File: config.mk
export PLATFORM = asap7
export DESIGN_NAME = seq_div_rem
export DESIGN_NICKNAME = d
export VERILOG_FILES = /design/src/rtl/seq_div_pkg.sv /design/src/rtl/seq_div_step.sv /design/src/rtl/seq_div_rem.sv
export SDC_FILE = /design/constraint.sdc
export NUM_CORES = 1
export LEC_CHECK = 0
export BUFFER_PORTS_ARGS = -buffer_cell BUFx4_ASAP7_75t_R
export CAP_MARGIN = 20
export CORE_MARGIN = 2.5
export CORE_UTILIZATION = 55
export CORNER = TC
export CTS_BUF_LIST = BUFx8_ASAP7_75t_R
export DETAILED_ROUTE_END_ITERATION = 7
export PLACE_DENSITY = 0.78
export REMOVE_ABC_BUFFERS = 1
export SETUP_SLACK_MARGIN = 10.0
export SLEW_MARGIN = 10
export SYNTH_ARGS = -nofsm -noshare
export SYNTH_HDL_FRONTEND = slang
export SYNTH_HIERARCHICAL = 1
export SYNTH_MINIMUM_KEEP_SIZE = 0
export SYNTH_SLANG_ARGS = --single-unit
File: constraint.sdc
# times in ps, capacitances in fF
create_clock -name i_clk -period 610 [get_ports i_clk]
set_clock_uncertainty 15 [all_clocks]
set_input_delay 91.5 -clock i_clk [delete_from_list [all_inputs] [get_ports i_clk]]
set_output_delay 91.5 -clock i_clk [all_outputs]
set_load 0.5 [all_outputs]
File: src/rtl/seq_div_pkg.sv
// Shared types and constants for the sequential restoring divider.
// Holds the FSM state encoding and the divide-by-zero quotient pattern.
package seq_div_pkg;

  typedef enum logic [1:0] {
    IDLE = 2'd0,
    BUSY = 2'd1,
    DONE = 2'd2
  } state_t;

  localparam int MAX_W = 64;

  // All ones of width w, right-aligned in a MAX_W-bit vector.
  function automatic logic [MAX_W-1:0] dbz_quotient(input int w);
    return {MAX_W{1'b1}} >> (MAX_W - w);
  endfunction

endpackage

File: src/rtl/seq_div_step.sv
// One combinational restoring-division step: shift in the next dividend bit, trial-subtract.
// Zero latency; no handshake, driven every cycle by the owning FSM.
module seq_div_step
  import seq_div_pkg::*;
#(
  parameter int WIDTH = 8
) (
  input  logic [WIDTH:0]   i_rem,
  input  logic             i_bit,
  input  logic [WIDTH-1:0] i_dvs,
  output logic [WIDTH:0]   o_rem,
  output logic             o_qbit
);

  logic [WIDTH+1:0] w_trial;
  logic [WIDTH:0]   w_shift;

  assign w_shift = {i_rem[WIDTH-1:0], i_bit};
  // Extra top bit turns the trial difference's sign into a borrow flag.
  assign w_trial = {i_rem, i_bit} - {2'b00, i_dvs};
  assign o_qbit  = ~w_trial[WIDTH+1];
  assign o_rem   = o_qbit ? w_trial[WIDTH:0] : w_shift;

endmodule

File: src/rtl/seq_div_rem.sv
// Restoring divider, one radix-2 step per clock; result WIDTH+1 cycles after accept (1 for /0), held until i_out_ready.
// Define SEQ_DIV_REM_SIGNED_EN for two's-complement operands (magnitudes in the core, signs applied entering DONE).
module seq_div_rem
  import seq_div_pkg::*;
#(
  parameter int WIDTH = 8
) (
  input  logic             i_clk,
  input  logic             i_rst,
  input  logic             i_start_valid,
  output logic             o_start_ready,
  input  logic [WIDTH-1:0] i_dividend,
  input  logic [WIDTH-1:0] i_divisor,
  output logic             o_out_valid,
  input  logic             i_out_ready,
  output logic [WIDTH-1:0] o_quotient,
  output logic [WIDTH-1:0] o_remainder,
  output logic             o_div_by_zero
);

  localparam int CW = (WIDTH > 2) ? $clog2(WIDTH) : 1;
  localparam logic [CW-1:0]      CNT_INIT = CW'(WIDTH - 1);
  localparam logic [MAX_W-1:0]   DBZ_FULL = dbz_quotient(WIDTH);
  localparam logic [WIDTH-1:0]   DBZ_Q    = DBZ_FULL[WIDTH-1:0];

  state_t           r_state;
  logic [CW-1:0]    r_cnt;
  logic [WIDTH:0]   r_rem;
  logic [WIDTH-1:0] r_dvd;
  logic [WIDTH-1:0] r_dvs;
  logic             r_start_ready;
  logic             r_out_valid;
  logic [WIDTH-1:0] r_quotient;
  logic [WIDTH-1:0] r_remainder;
  logic             r_div_by_zero;

  logic [WIDTH:0]   w_rem_nxt;
  logic             w_qbit;
  logic [WIDTH-1:0] w_q_raw;
  logic [WIDTH-1:0] w_r_raw;
  logic [WIDTH-1:0] w_dvd_mag;
  logic [WIDTH-1:0] w_dvs_mag;
  logic [WIDTH-1:0] w_q_fin;
  logic [WIDTH-1:0] w_r_fin;

  seq_div_step #(.WIDTH(WIDTH)) u_step (
    .i_rem  (r_rem),
    .i_bit  (r_dvd[WIDTH-1]),
    .i_dvs  (r_dvs),
    .o_rem  (w_rem_nxt),
    .o_qbit (w_qbit)
  );

  // r_dvd doubles as the quotient shift register as dividend bits leave the top.
  assign w_q_raw = {r_dvd[WIDTH-2:0], w_qbit};
  assign w_r_raw = w_rem_nxt[WIDTH-1:0];

`ifdef SEQ_DIV_REM_SIGNED_EN
  logic r_neg_q;
  logic r_neg_r;

  assign w_dvd_mag = i_dividend[WIDTH-1] ? -i_dividend : i_dividend;
  assign w_dvs_mag = i_divisor[WIDTH-1]  ? -i_divisor  : i_divisor;
  assign w_q_fin   = r_neg_q ? -w_q_raw : w_q_raw;
  assign w_r_fin   = r_neg_r ? -w_r_raw : w_r_raw;

  always_ff @(posedge i_clk) begin
    if (i_rst) begin
      r_neg_q <= 1'b0;
      r_neg_r <= 1'b0;
    end else if (r_state == IDLE && i_start_valid) begin
      r_neg_q <= i_dividend[WIDTH-1] ^ i_divisor[WIDTH-1];
      r_neg_r <= i_dividend[WIDTH-1];
    end
  end
`else
  assign w_dvd_mag = i_dividend;
  assign w_dvs_mag = i_divisor;
  assign w_q_fin   = w_q_raw;
  assign w_r_fin   = w_r_raw;
`endif

  always_ff @(posedge i_clk) begin
    if (i_rst) begin
      r_state       <= IDLE;
      r_cnt         <= '0;
      r_rem         <= '0;
      r_dvd         <= '0;
      r_dvs         <= '0;
      r_start_ready <= 1'b1;
      r_out_valid   <= 1'b0;
      r_quotient    <= '0;
      r_remainder   <= '0;
      r_div_by_zero <= 1'b0;
    end else begin
      case (r_state)
        IDLE: begin
          if (i_start_valid) begin
            r_rem         <= '0;
            r_dvd         <= w_dvd_mag;
            r_dvs         <= w_dvs_mag;
            r_start_ready <= 1'b0;
            if (i_divisor == '0) begin
              r_state       <= DONE;
              r_out_valid   <= 1'b1;
              r_quotient    <= DBZ_Q;
              r_remainder   <= i_dividend;
              r_div_by_zero <= 1'b1;
            end else begin
              r_state <= BUSY;
              r_cnt   <= CNT_INIT;
            end
          end
        end
        BUSY: begin
          r_rem <= w_rem_nxt;
          r_dvd <= w_q_raw;
          r_cnt <= r_cnt - CW'(1);
          if (r_cnt == '0) begin
            r_state       <= DONE;
            r_out_valid   <= 1'b1;
            r_quotient    <= w_q_fin;
            r_remainder   <= w_r_fin;
            r_div_by_zero <= 1'b0;
          end
        end
        DONE: begin
          if (i_out_ready) begin
            r_state       <= IDLE;
            r_out_valid   <= 1'b0;
            r_start_ready <= 1'b1;
          end
        end
        default: begin
          r_state       <= IDLE;
          r_out_valid   <= 1'b0;
          r_start_ready <= 1'b1;
        end
      endcase
    end
  end

  assign o_start_ready = r_start_ready;
  assign o_out_valid   = r_out_valid;
  assign o_quotient    = r_quotient;
  assign o_remainder   = r_remainder;
  assign o_div_by_zero = r_div_by_zero;

endmodule

## Word level (Yosys, flattened, before mapping)

Index checks and enable logic that the tools add are counted.

| storage, ports and cells | value |
|---|---|
| flip-flop bits (word level) | 49 |
| latch bits | 0 |
| RAM bits | 0 |
| memory bits (read-only) | 0 |
| bits of input ports | 20 |
| output and inout port bits | 19 |
| memories | 0 |

| operators by class | value |
|---|---|
| add/sub/neg operators | 2 |
| multipliers | 0 |
| divide/modulo/power cells | 0 |
| order comparisons | 0 |
| equality and inequality tests | 7 |
| shift-type cells | 0 |
| mux-type cells | 31 |
| bitwise gates (word level) | 2 |
| reduce and logical (&&, ||, !) cells | 11 |

Operator list:

| kind | count |
|---|---|
| two-way mux 8 bit | 7 |
| one-hot mux 8 bit (2 select lines) | 3 |
| two-way mux 9 bit | 2 |
| one-hot mux 9 bit (2 select lines) | 1 |
| inequality test 2 bit (second input constant) | 5 |
| subtractor 10 x 8 -> 10 bit | 1 |
| AND reduction 3 bit | 3 |
| zero test 8 bit | 1 |
| two-way mux 2 bit | 4 |
| AND reduction 4 bit | 2 |
| two-way mux 1 bit | 7 |
| two-way mux 3 bit | 2 |
| one-hot mux 1 bit (3 select lines) | 2 |
| one-hot mux 2 bit (3 select lines) | 1 |
| one-hot mux 3 bit (2 select lines) | 1 |
| AND reduction 2 bit | 2 |
| zero test 3 bit | 1 |
| subtractor 3 x 1 -> 3 bit (second input constant) | 1 |
| equality test 2 x 1 -> 1 bit (second input constant) | 1 |
| equality test 2 bit (second input constant) | 1 |
| zero test 2 bit | 1 |
| inverter 1 bit | 2 |
| one-hot mux 1 bit (2 select lines) | 1 |
| nonzero test 2 bit | 1 |

## Logic depth before layout (Yosys ltp)

| logic depth | value |
|---|---|
| word-level depth | 4 |
| mapped depth | 14 |
| gate-level depth less buffers | 13 |

## Hierarchy

The synthesis kept the hierarchy.

By module, submodules not included:

| module | instances | cells an instance | area an instance (um2) | sequential area each (um2) |
|---|---|---|---|---|
| seq_div_rem | 1 | 254 | 32.630 | 14.288 |
| seq_div_step | 1 | 82 | 9.171 | 0.000 |

## Worst setup path before layout

OpenSTA, ideal clock, no wires.

| timing path | value |
|---|---|
| kind | register -> register |
| from | register r_dvd[7] |
| to | register r_remainder[7], in the netlist o_remainder[7] |
| library setup time | 6.8 ps |
| data arrival time | 425.1 ps |
| required time | 588.2 ps |
| path slack | 163.2 ps |
| cell stages (with the launch flop) | 15 |
| path buffers | 1 |
| period minus slack after synthesis | 446.8 ps |
| cells stage by stage | DFFHQNx1 > INVx1 > INVx1 > AND2x2 > FAx1 > MAJx2 > OA211x2 > OA33x2 > XOR2x2 > BUFx12f > OA21x2 > XNOR2x1 > AND3x1 > OR5x1 > OA211x2 |

| on the way | value |
|---|---|
| cells in the longest elaborated chain, start to end | 4 |

RTL lines:

| element | RTL line | source |
|---|---|---|
| start: declaration | seq_div_rem.sv:29 | `logic [WIDTH-1:0] r_dvd;` |
| start signal: assignment | seq_div_rem.sv:100 | `r_dvd <= w_dvd_mag;` |
| start signal: assignment | seq_div_rem.sv:117 | `r_dvd <= w_q_raw;` |
| subtractor 10 x 8 -> 10 bit | seq_div_step.sv:20 | `assign w_trial = {i_rem, i_bit} - {2'b00, i_dvs};` |
| two-way mux 9 bit | seq_div_step.sv:22 | `assign o_rem = o_qbit ? w_trial[WIDTH:0] : w_shift;` |
| via w_rem_nxt[7] | seq_div_rem.sv:37 | `logic [WIDTH:0] w_rem_nxt;` |
| two-way mux 8 bit | seq_div_rem.sv:119 | `if (r_cnt == '0) begin` |
| one-hot mux 8 bit (2 select lines) | seq_div_rem.sv:96 | `case (r_state)` |
| end signal: assignment | seq_div_rem.sv:107 | `r_remainder <= i_dividend;` |
| end signal: assignment | seq_div_rem.sv:123 | `r_remainder <= w_r_fin;` |
| end: declaration | seq_div_rem.sv:34 | `logic [WIDTH-1:0] r_remainder;` |

The timed path passes the listed nets, and every way through them passes these cells. The select of a mux whose other input is x is not followed.
A chain may end at the register's enable or synchronous reset.

## Worst setup path after layout

| timing path | value |
|---|---|
| from | register r_dvd[7] |
| to | register r_remainder[0], in the netlist o_remainder[0] |

| on the way | value |
|---|---|
| cells in the longest elaborated chain, start to end | 4 |

RTL lines:

| element | RTL line |
|---|---|
| subtractor 10 x 8 -> 10 bit | seq_div_step.sv:20 |
| two-way mux 9 bit * | seq_div_step.sv:22 |
| via w_rem_nxt[0] | seq_div_rem.sv:37 |
| two-way mux 8 bit * | seq_div_rem.sv:119 |
| one-hot mux 8 bit (2 select lines) * | seq_div_rem.sv:96 |

Mark *: on every way through the listed nets, which the timed path passes. The rest lies on a longest branch. The select of a mux whose other input is x is not followed.

==> results_tabular.tex <==
\begin{tabular}{lr}
\hline
Metric & Value \\
\hline
\multicolumn{2}{l}{\textbf{Status}} \\
\quad Status & finished, final reports clean \\
\multicolumn{2}{l}{\textbf{Pwr}} \\
\quad Sequential fraction of design power & a little under two fifths \\
\quad Cell Pwr Density & 7690 mW/mm\^{}2 \\
\quad Clk network pwr share & roughly 18\% \\
\quad Cell-internal power & about 240 uW \\
\quad Leakage power of the design & 0.0411 uW \\
\quad Net switching fraction of the power & between 30\% and 40\% \\
\quad Worst IR drop on VDD & around 2000 uV \\
\quad Power spent charging and discharging nets & $\sim$120 uW \\
\quad Comb power frac & 44.0\% \\
\multicolumn{2}{l}{\textbf{Hold path}} \\
\quad Worst min-delay path endpoint & o\_quotient[3] \\
\quad Worst Hold Launch & r\_dvd[2] \\
\quad Worst hold-check path type & reg2reg \\
\quad Number of cells traversed by the worst hold path & 1 \\
\multicolumn{2}{l}{\textbf{Clock tree}} \\
\quad Post-cts gate resize count & 0 \\
\quad Count of H-tree levels built during CTS & 2 \\
\quad Buffer levels on the longest clock path & 2 \\
\quad Buffer count from post-CTS setup fixing & 0 \\
\quad Total clock sinks & 49 \\
\quad Clock root buffer master & BUFx8 \\
\quad Hold-fix buffer count after cts & 0 \\
\quad Clk slew on worst S/H paths & between 15 and 20 ps \\
\quad Clock tree from TritonCTS & done \\
\quad Clock network latency to the later pin of the worst-skew pair & 50 ps \\
\quad Number of CTS-inserted buffers & 5 \\
\multicolumn{2}{l}{\textbf{STA}} \\
\quad Finish-stage setup viols & 0 \\
\quad Aggregate negative setup slack & 0 ps \\
\quad Slew HR & $\sim$26\% \\
\quad Final period util & between 80\% and 90\% \\
\quad Pins over their slew limit & 0 \\
\quad Final worst path period need & $\sim$500 ps \\
\quad Final hold slack & 42.8 ps \\
\quad Fin. Hold Viols & 0 \\
\quad Setup repair after global routing missed its margin & no \\
\quad Highest attainable clock frequency & 2.04 GHz \\
\quad Actual transition at the worst max-transition pin & about 240 ps \\
\multicolumn{2}{l}{\textbf{Final layout}} \\
\quad Filler-free cell count of the finished design & 422 \\
\quad Share of final-layout standard cells stronger than drive strength 1 & about two fifths \\
\quad Combined flip-flop and latch cell area & 14.3 um\^{}2 \\
\quad Filler Cell Count & 414 \\
\quad Area taken by multi-input logic gates & roughly 23 um\^{}2 \\
\quad Post-Route Utilization & 64.4\% \\
\quad Count of inserted antenna diode cells & 0 \\
\quad Final Net Count & between 300 and 400 \\
\quad Layout Area Growth over Synthesis & 11.4\% \\
\multicolumn{2}{l}{\textbf{Worst setup path}} \\
\quad Startpoint of the worst-slack reg-to-reg timing path & r\_dvd[7] \\
\quad Setup crit end kind & register \\
\quad Master of the slowest instance on the critical path & XOR2x2 \\
\quad Worst EP arrival & roughly 520 ps \\
\quad Capturing point of the worst reg2reg path & o\_remainder[0] \\
\quad Kind of critical path & reg2reg \\
\quad Kind of start point of the critical path & register \\
\quad Critical path, cell by cell & INVx1 -> INVx1 -> AND2x2 -> FAx1 -> MAJx2 -> OA211x2 -> OA33x2 -> XOR2x2 -> AND2x2 -> XNOR2x2 -> AND3x1 -> OR5x1 -> OA211x2 \\
\quad CP peak stage delay & 57 ps \\
\quad Highest fanout seen on the critical path & 13 \\
\quad Logic depth of the worst register-to-register path & 13 \\
\quad Crit path required time & approximately 640 ps \\
\quad Worst R2R Setup Slack & about 120 ps \\
\multicolumn{2}{l}{\textbf{Synthesis}} \\
\quad Most numerous cell in the Yosys netlist & INVx1 \\
\quad Part of the Yosys area used for sequential elements & roughly a third \\
\quad Synth Area per Inst & between 0.1 and 0.15 um\^{}2 \\
\quad Number of instances in the synthesized netlist & 336 \\
\quad Number of distinct standard cells referenced by the synthesized netlist & 35 \\
\quad Cell taking the most area after synthesis & DFFHQNx1 \\
\quad Number of storage elements in the synthesis netlist & between 40 and 50 \\
\quad Main synth FF type & DFFHQNx1 \\
\quad Share of the synthesized area in the top cell type & between 30\% and 40\% \\
\quad Top cells by area, synth & DFFHQNx1, OA211x2, INVx1 \\
\quad Count of warnings emitted by yosys & 33 \\
\quad Netlist Area Pre-Place & 41.8 um\^{}2 \\
\quad Post-synthesis async set-or-reset flop share & 0\% \\
\quad Leading post-synthesis cells by instance count & INVx1, DFFHQNx1, OA211x2 \\
\multicolumn{2}{l}{\textbf{Job}} \\
\quad \# Max-Cap Violations & 0 \\
\multicolumn{2}{l}{\textbf{Placed design}} \\
\quad Count of buffers inserted at the top-level ports & 38 \\
\quad Half-perimeter wire length of the detailed placement result & $\sim$620 um \\
\quad DP Cell Count & between 400 and 500 \\
\quad Final estimated routing congestion in global placement & a little under 0.6 \\
\multicolumn{2}{l}{\textbf{Global route}} \\
\quad Via count of the first global-routing pass & about 2,700 \\
\quad All-layer global routing usage & 5.17\% \\
\quad Grt total ovfl & 0 \\
\quad Largest net degree at the start of global routing & between 40 and 50 \\
\quad First-pass GRT wire length & 1300 um \\
\multicolumn{2}{l}{\textbf{Die}} \\
\quad Cell row count & 31 \\
\quad Initial Utilization & 57.8\% \\
\quad Width of the die & around 14 um \\
\quad Core Footprint & $\sim$72 um\^{}2 \\
\quad Die extent in y & $\sim$14 um \\
\quad Number of top-level pins & 39 \\
\quad Die footprint & 188 um\^{}2 \\
\multicolumn{2}{l}{\textbf{Detailed routing}} \\
\quad \# DRC & 0 \\
\quad M4 wirelength from detailed routing & $\sim$87 um \\
\quad Average vias per placed instance & 6.95 \\
\quad Routed vias & 2,932 \\
\quad Number of routed nets with antenna violations & 0 \\
\quad Routed wire length & a little over 800 um \\
\quad Post-route M2 wirelength & around 300 um \\
\quad Pre-Repair DR Iteration Count & 3 \\
\quad Post-detailed-route wirelength per cell & 1.91 um \\
\quad M3 WL & a little under 400 um \\
\quad Iteration-0 DRC Markers & 103 \\
\hline
\end{tabular}
## kinds of logic (layout without fill, tap and decap cells)
group	Yosys count	in the layout	share of synthesized area, %
adders and majority gates	6	6	2.06
AOI/OAI and AO/OA	93	93	26.5
buffers and inverters	84	108	11.5
DFF	49	49	34.2
xor gates and xnor gates	15	15	5.93
and+or+nand+nor	89	89	19.8
## registers in the layout (all words and copies together), names as in the netlist, 2 cells and up
name / flops
r_state: 2
r_dvd: 8
r_cnt: 3
o_remainder: 8
r_rem: 9
o_quotient: 8
r_dvs: 8
## layer usage
layer	GRT usage (%)	part of all wire, %
M4	2.17	11
M3	10.3	48
M2	11.0	37
M5	1.49	3.3
M7	0	0
M6	0	0
## area by class of cell
class / instances / area share, %
clock buffer: 5 / 1.88
clock inverter: 3 / 0.470
inverter: 61 / 5.79
multi-input combinational: 203 / 48.8
sequential: 49 / 30.7
tap: 62 / 3.88
timing repair buffer: 39 / 8.52
## through the flow
| step | cell area (um^2) | power [uW] | setup slack [ps] |
|---|---|---|---|
| 2_1_floorplan | 39.7 | 266 | 143 |
| 3_3_place_gp | 45.5 | 297 | 133 |
| 3_5_place_dp | 45.5 | 299 | 126 |
| 4_1_cts | 46.6 | 359 | 122 |
| 5_1_grt | 46.6 | 371 | 108 |
| 6_report | 46.6 | 358 | 119 |
## worst max path at each step
stage / startpoint / endpoint / slack, ps / cells after the start
final: r_dvd[7] / o_remainder[0] / 119 / 13
after global routing: r_dvd[7] / o_remainder[0] / 108 / 13
after floorplan: r_dvd[7] / o_remainder[0] / 143 / 13
after CTS: r_dvd[7] / o_remainder[0] / 122 / 13
after global placement: r_dvd[7] / o_remainder[0] / 133 / 13
after detailed placement: r_dvd[7] / o_remainder[0] / 126 / 13
## cell usage in the layout (no fill, tap or decap), types with 3 or more instances in the layout
cell | synthesis | final
DFFHQNx1 | 49 | 49
OR5x1 | 8 | 8
INVx1 | 59 | 60
XNOR2x1 | 5 | 5
OR3x1 | 8 | 8
BUFx8 | 0 | 5
AOI221x1 | 7 | 7
AO21x1 | 18 | 18
NAND2x1 | 19 | 19
XNOR2x2 | 9 | 9
OR2x2 | 3 | 3
OA21x2 | 22 | 22
NOR2x1 | 9 | 9
NOR3x1 | 3 | 3
MAJx2 | 5 | 5
BUFx4 | 0 | 38
OAI21x1 | 4 | 4
AND3x1 | 14 | 14
OR4x1 | 3 | 3
AND2x2 | 21 | 21
OA211x2 | 31 | 31
## critical path: cells and delay by family, from the launching register on
family / cells / cell delay (ps)
AO/OA/AOI/OAI: 3 / 108
XOR/XNOR: 2 / 92
adder cells (fa/ha/maj): 2 / 61
buffers and inverters: 2 / 35
flip-flops: 1 / 51
AND/OR/NAND/NOR: 4 / 119
## power groups by stage
stage,registers (uW),logic (uW),clock network [uW]
global placement,141,157,0
detailed placement,141,158,0
finish,137,158,63.2
floorplan,139,127,0
CTS,137,158,63.5
global route,138,166,66.6
No activity file was read; power rests on OpenSTA's default activity.
